===== config.mk =====
export PLATFORM = ihp-sg13g2
export DESIGN_NAME = la_capture_ctrl
export DESIGN_NICKNAME = d
export VERILOG_FILES = /design/src/rtl/la_pkg.sv /design/src/rtl/la_trig_match.sv /design/src/rtl/la_capture_ctrl.sv
export SDC_FILE = /design/constraint.sdc
export NUM_CORES = 1
export LEC_CHECK = 0
export BUFFER_PORTS_ARGS = -buffer_cell sg13g2_buf_2
export CAP_MARGIN = 20
export CELL_PAD_IN_SITES_DETAIL_PLACEMENT = 0
export CELL_PAD_IN_SITES_GLOBAL_PLACEMENT = 1
export CORE_ASPECT_RATIO = 0.7
export CORE_MARGIN = 20
export CORE_UTILIZATION = 40
export CTS_CLUSTER_DIAMETER = 30
export DETAILED_ROUTE_END_ITERATION = 12
export GPL_TIMING_DRIVEN = 0
export PLACE_DENSITY_LB_ADDON = 0.1
export SLEW_MARGIN = 20
export SYNTH_ARGS = -nofsm -noshare
export SYNTH_HDL_FRONTEND = slang
export SYNTH_SLANG_ARGS = --single-unit

===== constraint.sdc =====
create_clock -name in_clk -period 3.8 [get_ports in_clk]
set_input_delay 0.76 -clock in_clk [delete_from_list [all_inputs] [get_ports in_clk]]
set_output_delay 0.76 -clock in_clk [all_outputs]
set_load 0.01 [all_outputs]

===== src/rtl/la_pkg.sv =====
// rtl/la_pkg.sv - shared state encoding, width defaults and trigger compare for the logic analyzer
package la_pkg;

  localparam int LA_DW = 16;
  localparam int LA_AW = 10;

  typedef enum logic [2:0] {
    S_IDLE      = 3'd0,
    S_FILL      = 3'd1,
    S_WAIT_TRIG = 3'd2,
    S_POST      = 3'd3,
    S_DONE      = 3'd4
  } la_state_e;

  function automatic logic la_trig_hit(input logic [LA_DW-1:0] sample,
                                       input logic [LA_DW-1:0] value,
                                       input logic [LA_DW-1:0] mask,
                                       input logic             force_trig);
    return (((sample ^ value) & mask) == '0) || force_trig;
  endfunction

endpackage


===== src/rtl/la_trig_match.sv =====
// rtl/la_trig_match.sv - combinational mask/value trigger comparator with force override
module la_trig_match
  import la_pkg::*;
(
  input  logic [LA_DW-1:0] sample_i,
  input  logic [LA_DW-1:0] mask_i,
  input  logic [LA_DW-1:0] value_i,
  input  logic             force_i,
  output logic             hit_o
);

  assign hit_o = la_trig_hit(sample_i, value_i, mask_i, force_i);

endmodule


===== src/rtl/la_capture_ctrl.sv =====
// rtl/la_capture_ctrl.sv - pre/post-trigger circular capture into the sample BRAM
module la_capture_ctrl
  import la_pkg::*;
#(
  parameter int DW = LA_DW,
  parameter int AW = LA_AW
) (
  input  logic          in_clk,
  input  logic          in_rst,
  input  logic [DW-1:0] in_sample,
  input  logic          in_sample_valid,
  input  logic          in_arm,
  input  logic          in_abort,
  input  logic          in_force_trig,
  input  logic [DW-1:0] in_trig_mask,
  input  logic [DW-1:0] in_trig_value,
  input  logic [AW-1:0] in_pretrig,
  input  logic [AW-1:0] in_posttrig,
  input  logic [AW-1:0] in_rd_addr,
  output logic          out_we,
  output logic [AW-1:0] out_addr,
  output logic [DW-1:0] out_data,
  output logic          out_armed,
  output logic          out_triggered,
  output logic          out_done,
  output logic [AW-1:0] out_trig_addr,
  output logic [AW-1:0] out_start_addr
);

  la_state_e     state_q, state_d;
  logic [AW-1:0] wr_ptr_q, wr_ptr_d;
  logic [AW-1:0] pre_cnt_q, pre_cnt_d;
  logic [AW-1:0] post_cnt_q, post_cnt_d;
  logic [DW-1:0] mask_q, mask_d;
  logic [DW-1:0] value_q, value_d;
  logic [AW-1:0] pretrig_q, pretrig_d;
  logic [AW-1:0] posttrig_q, posttrig_d;
  logic          we_q, we_d;
  logic [AW-1:0] waddr_q, waddr_d;
  logic [DW-1:0] data_q, data_d;
  logic [AW-1:0] trig_addr_q, trig_addr_d;
  logic [AW-1:0] start_addr_q, start_addr_d;
  logic          hit;

  la_trig_match u_trig_match (
    .sample_i (in_sample),
    .mask_i   (mask_q),
    .value_i  (value_q),
    .force_i  (in_force_trig),
    .hit_o    (hit)
  );

  always_comb begin
    state_d      = state_q;
    wr_ptr_d     = wr_ptr_q;
    pre_cnt_d    = pre_cnt_q;
    post_cnt_d   = post_cnt_q;
    mask_d       = mask_q;
    value_d      = value_q;
    pretrig_d    = pretrig_q;
    posttrig_d   = posttrig_q;
    we_d         = 1'b0;
    waddr_d      = waddr_q;
    data_d       = data_q;
    trig_addr_d  = trig_addr_q;
    start_addr_d = start_addr_q;

    if (in_abort) begin
      state_d = S_IDLE;
    end else begin
      case (state_q)
        S_IDLE, S_DONE: begin
          if (in_arm) begin
            mask_d     = in_trig_mask;
            value_d    = in_trig_value;
            pretrig_d  = in_pretrig;
            posttrig_d = in_posttrig;
            wr_ptr_d   = '0;
            pre_cnt_d  = '0;
            post_cnt_d = '0;
            state_d    = (in_pretrig == '0) ? S_WAIT_TRIG : S_FILL;
          end
        end
        S_FILL, S_WAIT_TRIG: begin
          if (in_sample_valid) begin
            we_d      = 1'b1;
            waddr_d   = wr_ptr_q;
            data_d    = in_sample;
            wr_ptr_d  = wr_ptr_q + 1'b1;
            pre_cnt_d = (pre_cnt_q == '1) ? pre_cnt_q : pre_cnt_q + 1'b1;
            // FILL never qualifies a trigger; it only hands over once enough history exists
            if (state_q == S_FILL) begin
              if (pre_cnt_d >= pretrig_q) state_d = S_WAIT_TRIG;
            end else if (hit) begin
              trig_addr_d  = wr_ptr_q;
              start_addr_d = wr_ptr_q - pretrig_q;
              post_cnt_d   = '0;
              state_d      = S_POST;
            end
          end
        end
        S_POST: begin
          // Completion is checked before accepting a sample, so DONE lands one cycle after the last write
          if (post_cnt_q >= posttrig_q) begin
            state_d = S_DONE;
          end else if (in_sample_valid) begin
            we_d       = 1'b1;
            waddr_d    = wr_ptr_q;
            data_d     = in_sample;
            wr_ptr_d   = wr_ptr_q + 1'b1;
            post_cnt_d = post_cnt_q + 1'b1;
          end
        end
        default: state_d = S_IDLE;
      endcase
    end
  end

  always_ff @(posedge in_clk or posedge in_rst) begin
    if (in_rst) begin
      state_q      <= S_IDLE;
      wr_ptr_q     <= '0;
      pre_cnt_q    <= '0;
      post_cnt_q   <= '0;
      mask_q       <= '0;
      value_q      <= '0;
      pretrig_q    <= '0;
      posttrig_q   <= '0;
      we_q         <= 1'b0;
      waddr_q      <= '0;
      data_q       <= '0;
      trig_addr_q  <= '0;
      start_addr_q <= '0;
    end else begin
      state_q      <= state_d;
      wr_ptr_q     <= wr_ptr_d;
      pre_cnt_q    <= pre_cnt_d;
      post_cnt_q   <= post_cnt_d;
      mask_q       <= mask_d;
      value_q      <= value_d;
      pretrig_q    <= pretrig_d;
      posttrig_q   <= posttrig_d;
      we_q         <= we_d;
      waddr_q      <= waddr_d;
      data_q       <= data_d;
      trig_addr_q  <= trig_addr_d;
      start_addr_q <= start_addr_d;
    end
  end

  // Readout owns the address port whenever no capture is running
  assign out_addr       = (state_q == S_IDLE || state_q == S_DONE) ? in_rd_addr : waddr_q;
  assign out_we         = we_q;
  assign out_data       = data_q;
  assign out_armed      = (state_q == S_FILL) || (state_q == S_WAIT_TRIG);
  assign out_triggered  = (state_q == S_POST) || (state_q == S_DONE);
  assign out_done       = (state_q == S_DONE);
  assign out_trig_addr  = trig_addr_q;
  assign out_start_addr = start_addr_q;

endmodule


# Yosys cells after proc, flatten, opt, wreduce, memory -nomap -nowiden
# Index checks and enable logic that the tools add are counted.
[classes]
reduce_logical = 19
n_bitwise = 4
magnitude_cmp = 2
n_mux = 33
eq_ne = 16
n_addsub = 4
[ops]
columns = ["cell", "n"]
rows = [
  ["10-bit 2-to-1 mux", 13],
  ["10-bit case mux with 3 select lines", 2],
  ["10-bit case mux with 2 select lines", 2],
  ["16-bit 2-to-1 mux", 2],
  ["16-bit case mux with 2 select lines", 1],
  ["10-bit by 1-bit adder with 10-bit output, second input constant", 3],
  ["3-bit 2-to-1 mux", 7],
  ["10-bit >= comparator", 2],
  ["16-bit AND", 1],
  ["16-bit logical NOT", 1],
  ["16-bit XOR", 1],
  ["2-bit inequality test, second input constant", 6],
  ["10-bit equality test, second input constant", 1],
  ["10-bit logical NOT", 1],
  ["5-bit AND reduction", 2],
  ["10-bit subtractor", 1],
  ["3-bit inequality test, second input constant", 3],
  ["3-bit case mux with 3 select lines", 1],
  ["4-bit inequality test, second input constant", 2],
  ["4-bit AND reduction", 2],
  ["8-bit AND reduction", 1],
  ["3-bit by 2-bit equality test with 1-bit output, second input constant", 2],
  ["3-bit AND reduction", 2],
  ["1-bit logical OR", 4],
  ["10 further kinds", 15],
]
[word_totals]
inputBits = 84
ff_bits = 132

# Longest topological paths before layout
# Gate-level depths: netlist (run 1).
[depth]
ltp_word = 9
ltp_mapped = 12
mapped_depth_nobuf = 9

# By module
# A second synthesis (run 1) with hierarchy kept.
[unflattened]
hier_cells = 709
area_unflattened_um2 = 13017.6
[by_module_without_submodules]
columns = ["module", "cells_each", "area_per_inst_um2", "instances", "seq_area_each_um2"]
rows = [
  ["la_capture_ctrl", 681, 12662.2, 1, 6466.5],
  ["la_trig_match", 28, 355.3, 1, 0.0],
]

# Worst setup path after synthesis (run 1)
# OpenSTA, ideal clock, no wires.
[synth_timing]
path_kind = "in2reg"
from = "input in_sample[7]"
to = "register start_addr_q[4] (netlist: out_start_addr[4])"
stages = 8
setup_ns = 0.118
t_arrival_ns = 1.814
setup_slack_ns = 1.868
cell_sequence = "xor2_1 a22oi_1 and4_1 a21oi_1 or4_1 buf_1 buf_2 mux2_1"
[synth_via]
elab_chain_len = 5
[synth_rtl]
columns = ["element", "line", "text"]
rows = [
  ["from (decl)", "la_capture_ctrl.sv:10", "input logic [DW-1:0] in_sample,"],
  ["16-bit XOR", "la_pkg.sv:19", "return (((sample ^ value) & mask) == '0) || force_trig;"],
  ["16-bit AND", "la_pkg.sv:19", ""],
  ["16-bit logical NOT", "la_pkg.sv:19", ""],
  ["1-bit logical OR", "la_pkg.sv:19", ""],
  ["5-bit AND reduction (no source line)", "-", ""],
  ["to (signal assigned)", "la_capture_ctrl.sv:147", "start_addr_q <= start_addr_d;"],
  ["to (decl)", "la_capture_ctrl.sv:42", "logic [AW-1:0] start_addr_q, start_addr_d;"],
]
# No other way between the ends.
# A chain may end at the register's enable or synchronous reset.

# Worst setup path in the final report (run 1)
[layout_timing]
from = "register state_q[1]"
to = "output out_addr[9]"
[layout_via]
elab_chain_len = 3
[layout_rtl]
columns = ["element", "line", "text"]
rows = [
  ["from (decl)", "la_capture_ctrl.sv:30", "la_state_e state_q, state_d;"],
  ["from (signal assigned)", "la_capture_ctrl.sv:135", "state_q <= state_d;"],
  ["3-bit equality test / 3-bit logical NOT (equally long branches)", "la_capture_ctrl.sv:152", "assign out_addr = (state_q == S_IDLE || state_q == S_DONE) ? in_rd_addr : waddr_q;"],
  ["1-bit logical OR *", "la_capture_ctrl.sv:152", ""],
  ["10-bit 2-to-1 mux *", "la_capture_ctrl.sv:152", ""],
  ["to (decl)", "la_capture_ctrl.sv:21", "output logic [AW-1:0] out_addr,"],
]
# Mark *: on every way between the ends. The rest lies on a longest branch, timed or not.

==> summary.md, run 1 <==
| Metric | Value |
|---|---|
| Setup crit start | state_q[1] |
| Htree depth | 5 |
| CP max-delay cell | buf_1 |
| # port buffers | 133 |
| Status | complete, but fails checks |
| Flop2flop setup slack | 1.36 ns |
| Synth area leader | dfrbpq_1 |
| Fmax | 0.375 GHz |
| Data arrival, critical path | 1.91 ns |
| Placer's final routability congestion estimate | 0.493 |
| Vias in the first global route | around 6000 |
| PwrDens | 385 mW/mm^2 |
| TritonCTS clock tree | done |
| Detail Route Metal3 WL | 14.2 mm |
| Critical Path End Type | primary output |
| Finish-stage setup viols | 0 |
| Routed Antenna Nets | 0 |
| DRT Wirelength | 29.1 mm |
| Max Root-Sink Buffers | 3 |
| Initial antenna violation count | 0 |
| Commonest non-fill, non-tap cells in the layout | buf_2, dfrbpq_1, mux2_1 |
| Worst Setup Path Type | reg2out |
| Crit path buf inv count | 7 |
| Total gr overflow | 0 |
| Max Cap Viol | 0 |
| Post-Layout Inst Area | 0.0156 sq mm |
| Post-synth top flop | dfrbpq_1 |
| Clock transition at path regs | approximately 0.020 ns |
| Max-fanout violation count | 1 |
| Fin Clk Skew | 0.00776 ns |
| Synth top area share | 51.9% |
| Vias | between 5000 and 6000 |
| Leakage | 1020 nW |
| Worst Setup EP | out_addr[9] |
| Final period util | 70.1% |
| Drt drc | 0 |
| Iter 0 DRT Violations | around 270 |
| Core ar. | 0.0303 sq mm |
| CP delay by family, top | buffers and inverters |
| Syn Area/Cell | ~18 sq um |
| PostCTS Resize Cnt | 0 |
| Clk sinks | about 130 |
| Final core occ | 51.4% |
| Die ar. | ~0.047 sq mm |
| Final hold violations | 0 |
| Synth warn | 1 |
| CP required | 3.04 ns |
| Final Critical Period | 2.67 ns |
| CP Depth | 9 |
| Reg2reg end | out_data[2] |
| Area contributors post-synth | dfrbpq_1, mux2_1, o21ai_1 |
| Die X | about 250 microns |
| Synthesized Nets | 764 |
| Crit-path cells | buf_1, buf_1, nor2_1, buf_1, buf_1, buf_1, buf_1, mux2_1, buf_2 |
| Worst slew pin tran | 0.357 ns |
| Maximum VDD drop | 4.01 mV |
| HP Class | reg2reg |
| RSZ-0062 raised after global routing | false |
| Vias per cell | just over 6 |
| Area Growth Syn to Fin | 25.0% |
| Crit path largest cell delay | 0.29 ns |
| Worst Path Max Fanout | 8 |
| Layout cell share with drive strength beyond 1 | 22.9% |
| Drt pass-1 iters | 4 |
| Die Ht | 188 microns |
| WL Metal2 | about 15 mm |
| First-pass GRT wire length | approximately 44 mm |
| Slew HR | ~86% |
| Total Nets Final | 1000 |
| Register area share after synthesis | 51.9% |
| Final Max Slew Viols | 0 |
| Most common cell after layout, fill and taps aside | buf_2 |
| WL/cell | 31.7 microns |
| Reg2reg path depth | 13 |
| Initial Util | between 40% and 50% |
| Yosys cell types | 35 |
| Post-synthesis instance area | 0.0125 sq mm |
| Yosys reg bits | 132 |
| Mapped Cells | 680 |
| Io pins | roughly 130 |
| DP Area | 0.0140 sq mm |
| Tapcell count | 0 |
| Hold_buf cts | 0 |
| Most frequent cell on the critical path | buf_1 |
| Violated checks | fanout limit |
| Post-CTS Setup Bufs | 0 |
| Worst r2r src | post_cnt_q[0] |
| Core Rows | 38 |
| Largest net degree at the start of global routing | 17 |
| Dpl hpwl | 23.1 mm |
| Worst-skew pair later-pin latency | 0.37 ns |
| All-Layer GR Usage | 8.26% |
| Startpoint Class | register |
| Ant diodes | 0 |
| Metal4 routed WL | 305 microns |
| Root buffer cell | buf_8 |
| CTS buffer count | between 40 and 50 |
[cells in the mapped netlist, types with 2 or more instances]
cell      instances
a21oi_1          35
nor2b_1          19
nor3_1           15
and2_1            4
nor4_1            4
xnor2_1          24
xor2_1           21
a21o_1            3
nor2_2            2
a21oi_2           2
inv_1            33
buf_4             5
nand4_1           2
nand3_1          14
and4_1            5
buf_8             7
dfrbpq_1        132
or4_1             5
or2_1             5
o21ai_1          70
nand2_1          62
nand2b_1         20
a22oi_1          15
buf_1            28
nor4_2            2
a221oi_1          8
nor2_1           37
mux2_1           87
and3_1            2
buf_2             7
[worst register-to-register path: stages (launching register included)]
cell and delay [ns]:
dfrbpq_1 0.16, buf_2 0.10, nor2b_2 0.05, a221oi_1 0.08
a221oi_1 0.14, o21ai_1 0.14, o21ai_1 0.30, a21oi_1 0.14
nor2_1 0.13, buf_4 0.14, buf_1 0.29, buf_8 0.17
buf_1 0.26, mux2_1 0.23
[cell families (layout without fill, tap and decap cells)]
logic type      Yosys count  in the layout  share of synthesized area (%)
simple gates            202            202                           14.2
flops                   132            132                           51.9
mux                      87             87                           12.7
compound gates          133            133                           10.4
buf+inv                  81            319                           5.55
xor+xnor                 45             45                           5.24
[final cells by class]
cell class | count | area, sq um
clock buffers | 49 | 1500
multi-input cells | 467 | 5300
clock inverters | 4 | 21.8
plain buffers | 47 | 504
fillers | 1725 | 14700
repair buffers | 185 | 1580
inverters | 34 | 187
flip-flops and latches | 132 | 6470
[sequential cells by signal, summed over array words and instances (netlist names), 3 cells and up]
signal,count
mask_q,16
out_data,16
out_start_addr,10
out_trig_addr,10
post_cnt_q,10
posttrig_q,10
pre_cnt_q,10
pretrig_q,10
state_q,3
value_q,16
waddr_q,10
wr_ptr_q,10
[worst min-delay path by stage]
stage                            startpoint                 to  slack, ns  depth (start not counted)
after global routing      out_start_addr[8]  out_start_addr[8]       0.30                          2
after floorplan                pre_cnt_q[9]       pre_cnt_q[9]       0.28                          2
after detailed placement   out_trig_addr[8]   out_trig_addr[8]       0.28                          2
final                     out_start_addr[8]  out_start_addr[8]       0.28                          2
after CTS                  out_trig_addr[8]   out_trig_addr[8]       0.28                          2
after global placement    out_start_addr[8]  out_start_addr[8]       0.27                          2
[power by group]
group | internal (W) | switching [W]
sequential | 0.00256 | 0.000177
clock | 0.00125 | 0.000524
combinational | 0.000749 | 0.000744
total | 0.00456 | 0.00144
[routing by layer]
| layer | vias to the layer above | part of all wire, % | GRT usage (%) |
|---|---|---|---|
| Metal1 | 2926 | - | - |
| Metal2 | 2554 | 50 | 18.7 |
| Metal3 | 59 | 49 | 14.7 |
| Metal4 | 0 | 1.0 | 0 |
| Metal5 | - | 0 | 0 |
[through the flow]
step	setup TNS (ns)	instances	worst slack [ns]	hold slack [ns]	power, W
2_1_floorplan	0	680	0.576	0.282	0.00372
3_3_place_gp	-51.87	813	-0.461	0.274	0.00419
3_5_place_dp	0	865	1.09	0.277	0.00426
4_1_cts	0	918	1.07	0.284	0.00605
5_1_grt	0	918	0.884	0.299	0.00630
6_report	0	918	1.13	0.284	0.00600
(Power assumes the default switching activity.)
==> run 2: changes to the inputs <==
ABC_AREA = 1   (was default)
clock period = 2.35 ns   (was 3.8 ns; I/O delays follow)
==> summary.md, run 2 <==
| Metric | Value |
|---|---|
| PostCTS Resize Cnt | 0 (unchanged) |
| Slew HR | 86.4% (was 85.8%) |
| Fmax | 0.482 GHz |
| Max Root-Sink Buffers | 3 (unchanged) |
| XOR/XNOR Fraction of Synth Area | 2.10% (was 5.24%) |
| Max Cap Viol | 0 (unchanged) |
| Routed Antenna Nets | 0 (unchanged) |
| Final hold violations | 0 (unchanged) |
| Core Rows | 37 (was 38) |
| PwrDens | 642 mW/mm^2 (was 385 mW/mm^2) |
| Most frequent cell on the critical path | nor2_1 (was buf_1) |
| CP delay by family, top | simple AND/OR/NAND/NOR gates (was buffers and inverters) |
| Register area share after synthesis | 55.0% (was 51.9%) |
| Total Nets Final | 1003 (was 1000) |
| Reg2reg path depth | 12 (was 13) |
| Synth area leader | dfrbpq_1 (unchanged) |
| Synth warn | 1 (unchanged) |
| Area Growth Syn to Fin | 25.9% (was 25.0%) |
| Reg2reg end | wr_ptr_q[0] (was out_data[2]) |
| Crit-path cells | nor2_1, inv_1, nor2_1, inv_1, a21oi_1, nand2_2, inv_2, nand2_1, buf_2, buf_1, nor2_1, a21o_1 (was buf_1, buf_1, nor2_1, buf_1, buf_1, buf_1, buf_1, mux2_1, buf_2) |
| Placement-stage worst setup slack | 0.0109 ns (was 1.09 ns) |
| Clock transition at path regs | 0.03 ns (was 0.02 ns) |
| Clock power frac | 30.0% (was 29.6%) |
| Post-synthesis compound-gate area fraction | 10.9% (was 10.4%) |
| Yosys cell types | 31 (was 35) |
| Overall power | 0.00950 W (was 0.00600 W) |
| Hold EP | posttrig_q[6] (was out_start_addr[8]) |
| FILL cells | 1655 (was 1725) |
| Root buffer cell | buf_8 (unchanged) |
| Post-synthesis simple-gate area fraction | 16.6% (was 14.2%) |
| Final hold slack | 0.284 ns (about the same) |
| Critical Path End Type | register (was primary output) |
| Max-fanout violation count | 1 (unchanged) |
| Drt pass-1 iters | 4 (unchanged) |
| Leakage | 957 nW (was 1020 nW) |
| Htree depth | 5 (unchanged) |
| Tapcell count | 0 (unchanged) |
| Clk sinks | 132 (unchanged) |
| Die ar. | 0.0449 sq mm (was 0.0471 sq mm) |
| Yosys reg bits | 132 (unchanged) |
| Dpl hpwl | 22.0 mm (was 23.1 mm) |
| Io pins | 134 (unchanged) |
| Commonest non-fill, non-tap cells in the layout | buf_2, dfrbpq_1, nand2_1 (was buf_2, dfrbpq_1, mux2_1) |
| WL/cell | 30.0 microns (was 31.7 microns) |
| Syn Area/Cell | 17.0 sq um (was 18.3 sq um) |
| Worst r2r src | state_q[0] (was post_cnt_q[0]) |
| CP max-delay cell | nor2_1 (was buf_1) |
| Violated checks | fanout limit (unchanged) |
| Iter 0 DRT Violations | 180 (was 267) |
| Synth top area share | 55.0% (was 51.9%) |
| HP Class | in2reg (was reg2reg) |
| Worst setup margin | 0.276 ns (was 1.13 ns) |
| RSZ-0062 raised after global routing | false (unchanged) |
| Final period util | 88.3% |
| Seq pwr share | 47.8% (was 45.6%) |
| First-pass GRT wire length | 41.5 mm (was 43.7 mm) |
| Mux cell area share after synthesis | 9.42% (was 12.7%) |
| Worst Path Max Fanout | 8 (unchanged) |
| # port buffers | 133 (unchanged) |
| Post-CTS Setup Bufs | 0 (unchanged) |
| All-Layer GR Usage | 8.17% (was 8.26%) |
| Count leader, synth | dfrbpq_1 (unchanged) |
| Most common cell after layout, fill and taps aside | buf_2 (unchanged) |
| Internal Power | 0.00720 W (was 0.00456 W) |
| CTS buffer count | 49 (unchanged) |
| NetSw | 0.00231 W (was 0.00144 W) |
| Flop2flop setup slack | 0.28 ns (was 1.36 ns) |
| Post-synth top flop | dfrbpq_1 (unchanged) |
| Worst slew pin tran | 0.341 ns (was 0.357 ns) |
| Startpoint Class | register (unchanged) |
| Worst-skew pair later-pin latency | 0.37 ns (about the same) |
| Mapped Cells | 692 (was 680) |
| Metal4 routed WL | 253 microns (was 305 microns) |
| Status | complete, but fails checks (unchanged) |
| Area contributors post-synth | dfrbpq_1, mux2_1, nand2_1 (was dfrbpq_1, mux2_1, o21ai_1) |
| Sw Share | 24.3% (was 24.1%) |
| Finish-stage setup viols | 0 (unchanged) |
| Post-synthesis instance area | 0.0117 sq mm (was 0.0125 sq mm) |
| Hold Path Depth | 3 (was 2) |
| Initial Util | 41.1% (was 41.2%) |
| Initial antenna violation count | 0 (unchanged) |
| Total gr overflow | 0 (unchanged) |
| Die Ht | 183 microns (was 188 microns) |
| Commonest cells in the netlist | dfrbpq_1, nand2_1, inv_1 (was dfrbpq_1, mux2_1, o21ai_1) |
| Hold Startpoint | in_posttrig[6] (was out_start_addr[8]) |
| Final Max Slew Viols | 0 (unchanged) |
| WL Metal2 | 13.3 mm (was 14.6 mm) |
| Crit path buf inv count | 5 (was 7) |
| Vias | 5469 (was 5539) |
| Vias in the first global route | 5904 (was 6046) |
| Fin Clk Skew | 0.00887 ns (was 0.00776 ns) |
| TritonCTS clock tree | done (unchanged) |
| Synthesized Nets | 776 (was 764) |
| DRT Wirelength | 27.6 mm (was 29.1 mm) |
| Vias per cell | 5.94 (was 6.03) |
| Largest net degree at the start of global routing | 17 (unchanged) |
| Hold_buf cts | 0 (unchanged) |
| Data arrival, critical path | 2.32 ns (was 1.91 ns) |
| Largest family of logic cells by synthesized area | simple AND/OR/NAND/NOR gates (unchanged) |
| Die X | 245 microns (was 251 microns) |
| Core ar. | 0.0286 sq mm (was 0.0303 sq mm) |
| Worst Setup Path Type | reg2reg (was reg2out) |
| Maximum VDD drop | 12.2 mV (was 4.01 mV) |
| CP required | 2.60 ns (was 3.04 ns) |
| Crit path largest cell delay | 0.27 ns (was 0.29 ns) |
| Placer's final routability congestion estimate | 0.560 (was 0.493) |
| Final Critical Period | 2.07 ns |
| Detail Route Metal3 WL | 14.1 mm (was 14.2 mm) |
| Drt drc | 0 (unchanged) |
| Layout cell share with drive strength beyond 1 | 22.7% (was 22.9%) |
| Ant diodes | 0 (unchanged) |
| Combinational share of power | 22.2% (was 24.9%) |
[run 2: worst reg2reg max path, stage by stage (launching register included)]
cell and delay (ns):
dfrbpq_1 0.20, nor2_1 0.27, inv_1 0.18, nor2_1 0.10
inv_1 0.06, a21oi_1 0.09, nand2_2 0.18, inv_2 0.15
nand2_1 0.14, buf_2 0.15, buf_1 0.22, nor2_1 0.12
a21o_1 0.09
[run 2: power groups by stage]
| stage | combinational (W) | clock [W] | sequential [W] |
|---|---|---|---|
| after floorplan | 0.00131 | 0 | 0.00451 |
| after global placement | 0.00202 | 0 | 0.00455 |
| after detailed placement | 0.00212 | 0 | 0.00457 |
| after CTS | 0.00213 | 0.00287 | 0.00455 |
| after global routing | 0.00234 | 0.00298 | 0.00461 |
| final | 0.00211 | 0.00285 | 0.00455 |
[run 2: cell type report]
cell class	count	area [sq um]	area share (%)
timing repair buffer	176	1520	10.3
clock inverter	4	21.8	0.147
multi-input combinational	454	4590	31.0
buffer	22	227	1.53
clock buffer	49	1500	10.2
inverter	84	464	3.14
sequential	132	6470	43.7
[run 2: cells by family (layout without fill, tap and decap cells)]
group	after synthesis	after routing
AO/OA/AOI/OAI	137	137
flip-flops	132	132
buffers and inverters	106	335
XOR/XNOR	17	17
multiplexers	61	61
AND/OR/NAND/NOR	239	239
[run 2: per-layer routing]
metal / global-route usage [%] / part of all wire, % / up-vias
Metal2: 17.8 / 48 / 2529
Metal4: 0 / 0.92 / 0
Metal3: 15.1 / 51 / 69
Metal5: 0 / 0 / -
Metal1: - / - / 2871
[run 2: worst max-delay path by stage]
| stage | slack, ns | depth (start not counted) | end | startpoint |
|---|---|---|---|---|
| 2_1_floorplan | 0.52 | 1 | mask_q[0] | in_rst |
| 3_3_place_gp | -0.04 | 2 | posttrig_q[7] | in_rst |
| 3_5_place_dp | 0.01 | 16 | post_cnt_q[2] | in_sample[6] |
| 4_1_cts | 0.27 | 5 | out_addr[8] | state_q[1] |
| 5_1_grt | 0.05 | 17 | wr_ptr_q[0] | posttrig_q[1] |
| 6_report | 0.28 | 12 | wr_ptr_q[0] | state_q[0] |
[run 2: stage by stage]
step	cell area, sq um	utilization, %	setup TNS, ns	instances
5_1_grt	14800	51.7	0	921
3_3_place_gp	13000	45.3	-1.27	825
3_5_place_dp	13300	46.4	0	868
6_report	14800	51.7	0	921
4_1_cts	14800	51.7	0	921
2_1_floorplan	11800	-	0	692
==> run 3: changes to the inputs <==
GPL_TIMING_DRIVEN = default   (was 0)
==> summary.md, run 3 (synthesis gave the netlist of run 2 again) <==
| Metric | Value |
|---|---|
| Status | complete, but fails checks (unchanged) |
| Violated checks | fanout limit (unchanged) |
| Setup crit start | pre_cnt_q[0] (was state_q[0]) |
| Sw Share | 23.7% (was 24.3%) |
| Total Nets Final | 987 (was 1003) |
| Max Cap Viol | 0 (unchanged) |
| Drt pass-1 iters | 4 (unchanged) |
| Final Critical Period | 1.98 ns (was 2.07 ns) |
| Worst setup margin | 0.367 ns (was 0.276 ns) |
| Post-route insts no fill | 905 (was 921) |
| Layout cell share with drive strength beyond 1 | 23.0% (was 22.7%) |
| Max-fanout violation count | 1 (unchanged) |
| Tapcell count | 0 (unchanged) |
| Post-CTS Setup Bufs | 0 (unchanged) |
| Worst r2r src | pre_cnt_q[0] (was state_q[0]) |
| Worst slew pin tran | 0.252 ns (was 0.341 ns) |
| WL/cell | 27.6 microns (was 30.0 microns) |
| # port buffers | 133 (unchanged) |
| Iter 0 DRT Violations | 179 (was 180) |
| FILL cells | 1619 (was 1655) |
| Post-Place Cells | 852 (was 868) |
| Internal Power | 0.00717 W (was 0.00720 W) |
| All-Layer GR Usage | 7.54% (was 8.17%) |
| Vias | 5284 (was 5469) |
| Total gr overflow | 0 (unchanged) |
| Post-Layout Inst Area | 0.0146 sq mm (was 0.0148 sq mm) |
| TritonCTS clock tree | done (unchanged) |
| Initial antenna violation count | 0 (unchanged) |
| Commonest non-fill, non-tap cells in the layout | buf_2, dfrbpq_1, nand2_1 (unchanged) |
| Startpoint Class | register (unchanged) |
| Placement-stage worst setup slack | 0.207 ns (was 0.0109 ns) |
| Worst Path Max Fanout | 6 (was 8) |
| PwrDens | 643 mW/mm^2 (was 642 mW/mm^2) |
| Root buffer cell | buf_8 (unchanged) |
| NetSw | 0.00222 W (was 0.00231 W) |
| Finish-stage setup viols | 0 (unchanged) |
| Hold_buf cts | 0 (unchanged) |
| Flop2flop setup slack | 0.37 ns (was 0.28 ns) |
| Most common cell after layout, fill and taps aside | buf_2 (unchanged) |
| Initial Util | 41.1% (unchanged) |
| Fin Clk Skew | 0.00625 ns (was 0.00887 ns) |
| Die ar. | 0.0449 sq mm (unchanged) |
| Leakage | 976 nW (was 957 nW) |
| Core ar. | 0.0286 sq mm (unchanged) |
| Fmax | 0.504 GHz (was 0.482 GHz) |
| RSZ-0062 raised after global routing | false (unchanged) |
| First-pass GRT wire length | 39.0 mm (was 41.5 mm) |
| Dpl hpwl | 19.9 mm (was 22.0 mm) |
| Hold Startpoint | waddr_q[1] (was in_posttrig[6]) |
| Vias in the first global route | 5846 (was 5904) |
| Vias per cell | 5.84 (was 5.94) |
| Slew HR | 89.9% (was 86.4%) |
| Die X | 245 microns (unchanged) |
| Final Max Slew Viols | 0 (unchanged) |
| Max Root-Sink Buffers | 3 (unchanged) |
| CP required | 2.60 ns (about the same) |
| CTS buffer count | 49 (unchanged) |
| Final period util | 84.4% (was 88.3%) |
| Placer's final routability congestion estimate | 0.563 (was 0.560) |
| Clock power frac | 30.4% (was 30.0%) |
| Io pins | 134 (unchanged) |
| Maximum VDD drop | 14.0 mV (was 12.2 mV) |
| DP Area | 0.0131 sq mm (was 0.0133 sq mm) |
| Worst-skew pair later-pin latency | 0.36 ns (was 0.37 ns) |
| Drt drc | 0 (unchanged) |
| PostCTS Resize Cnt | 0 (unchanged) |
| Seq pwr share | 48.3% (was 47.8%) |
| Combinational share of power | 21.3% (was 22.2%) |
| Htree depth | 5 (unchanged) |
| Ant diodes | 0 (unchanged) |
| Critical Path End Type | register (unchanged) |
| Die Ht | 183 microns (unchanged) |
| Final hold violations | 0 (unchanged) |
| Area Growth Syn to Fin | 24.4% (was 25.9%) |
| HP Class | reg2reg (was in2reg) |
| Data arrival, critical path | 2.23 ns (was 2.32 ns) |
| Worst Setup Path Type | reg2reg (unchanged) |
| Core Rows | 37 (unchanged) |
| Setup TNS | 0 ns (unchanged) |
| Clk sinks | 132 (unchanged) |
| Routed Antenna Nets | 0 (unchanged) |
| DRT Wirelength | 25.0 mm (was 27.6 mm) |
| Clock transition at path regs | 0.03 ns (about the same) |
| Largest net degree at the start of global routing | 17 (unchanged) |
## run 3: power by group through the flow
| stage | logic [W] | clock network (W) | registers [W] |
|---|---|---|---|
| floorplan | 0.00131 | 0 | 0.00451 |
| global placement | 0.00200 | 0 | 0.00456 |
| detailed placement | 0.00201 | 0 | 0.00457 |
| CTS | 0.00203 | 0.00289 | 0.00455 |
| global route | 0.00224 | 0.00301 | 0.00462 |
| finish | 0.00200 | 0.00285 | 0.00454 |
## run 3: metal layers
layer	share of wire (%)	wire length, microns	GRT usage, %
Metal5	0	0	0
Metal4	0.54	135	0
Metal3	53	13300	14.6
Metal2	46	11500	15.6
## run 3: final timing paths
path / to / depth (start not counted)
hold reg to reg: waddr_q[1] / 2
setup reg to reg: state_q[1] / 19
min in group asynchronous: out_data[13] / 2
setup / recovery: state_q[1] / 19
max in group asynchronous: wr_ptr_q[3] / 5
hold / removal: waddr_q[1] / 2
## run 3: worst max-delay path: stages, from the launching register on
cell and delay (ns):
dfrbpq_1 0.25, nand2_2 0.09, nor3_2 0.12, nand3_1 0.19
nor2b_2 0.11, nand3_1 0.24, buf_1 0.18, a21oi_1 0.11
nor2_1 0.06, nand2_1 0.05, nand2_2 0.05, nand2_2 0.03
nand2_2 0.05, nand2_2 0.04, nand2_2 0.05, nand2_2 0.05
nand2_2 0.08, nand2_2 0.05, nand2_2 0.05, nand2_2 0.03
## run 3: area by class of cell
| type | count | area, sq um | share of cell area [%] |
|---|---|---|---|
| sequential | 132 | 6470 | 44.2 |
| multi-input combinational | 454 | 4590 | 31.4 |
| timing repair buffer | 182 | 1570 | 10.7 |
| clock buffer | 49 | 1500 | 10.3 |
| inverter | 84 | 464 | 3.18 |
| clock inverter | 4 | 21.8 | 0.149 |
## run 3: through the flow
step | hold WS [ns] | util, % | total power [W]
2_1_floorplan | 0.266 | - | 0.00582
3_5_place_dp | 0.282 | 45.8 | 0.00659
3_3_place_gp | 0.280 | 45.8 | 0.00656
4_1_cts | 0.269 | 51.1 | 0.00947
6_report | 0.287 | 51.1 | 0.00940
5_1_grt | 0.263 | 51.1 | 0.00987
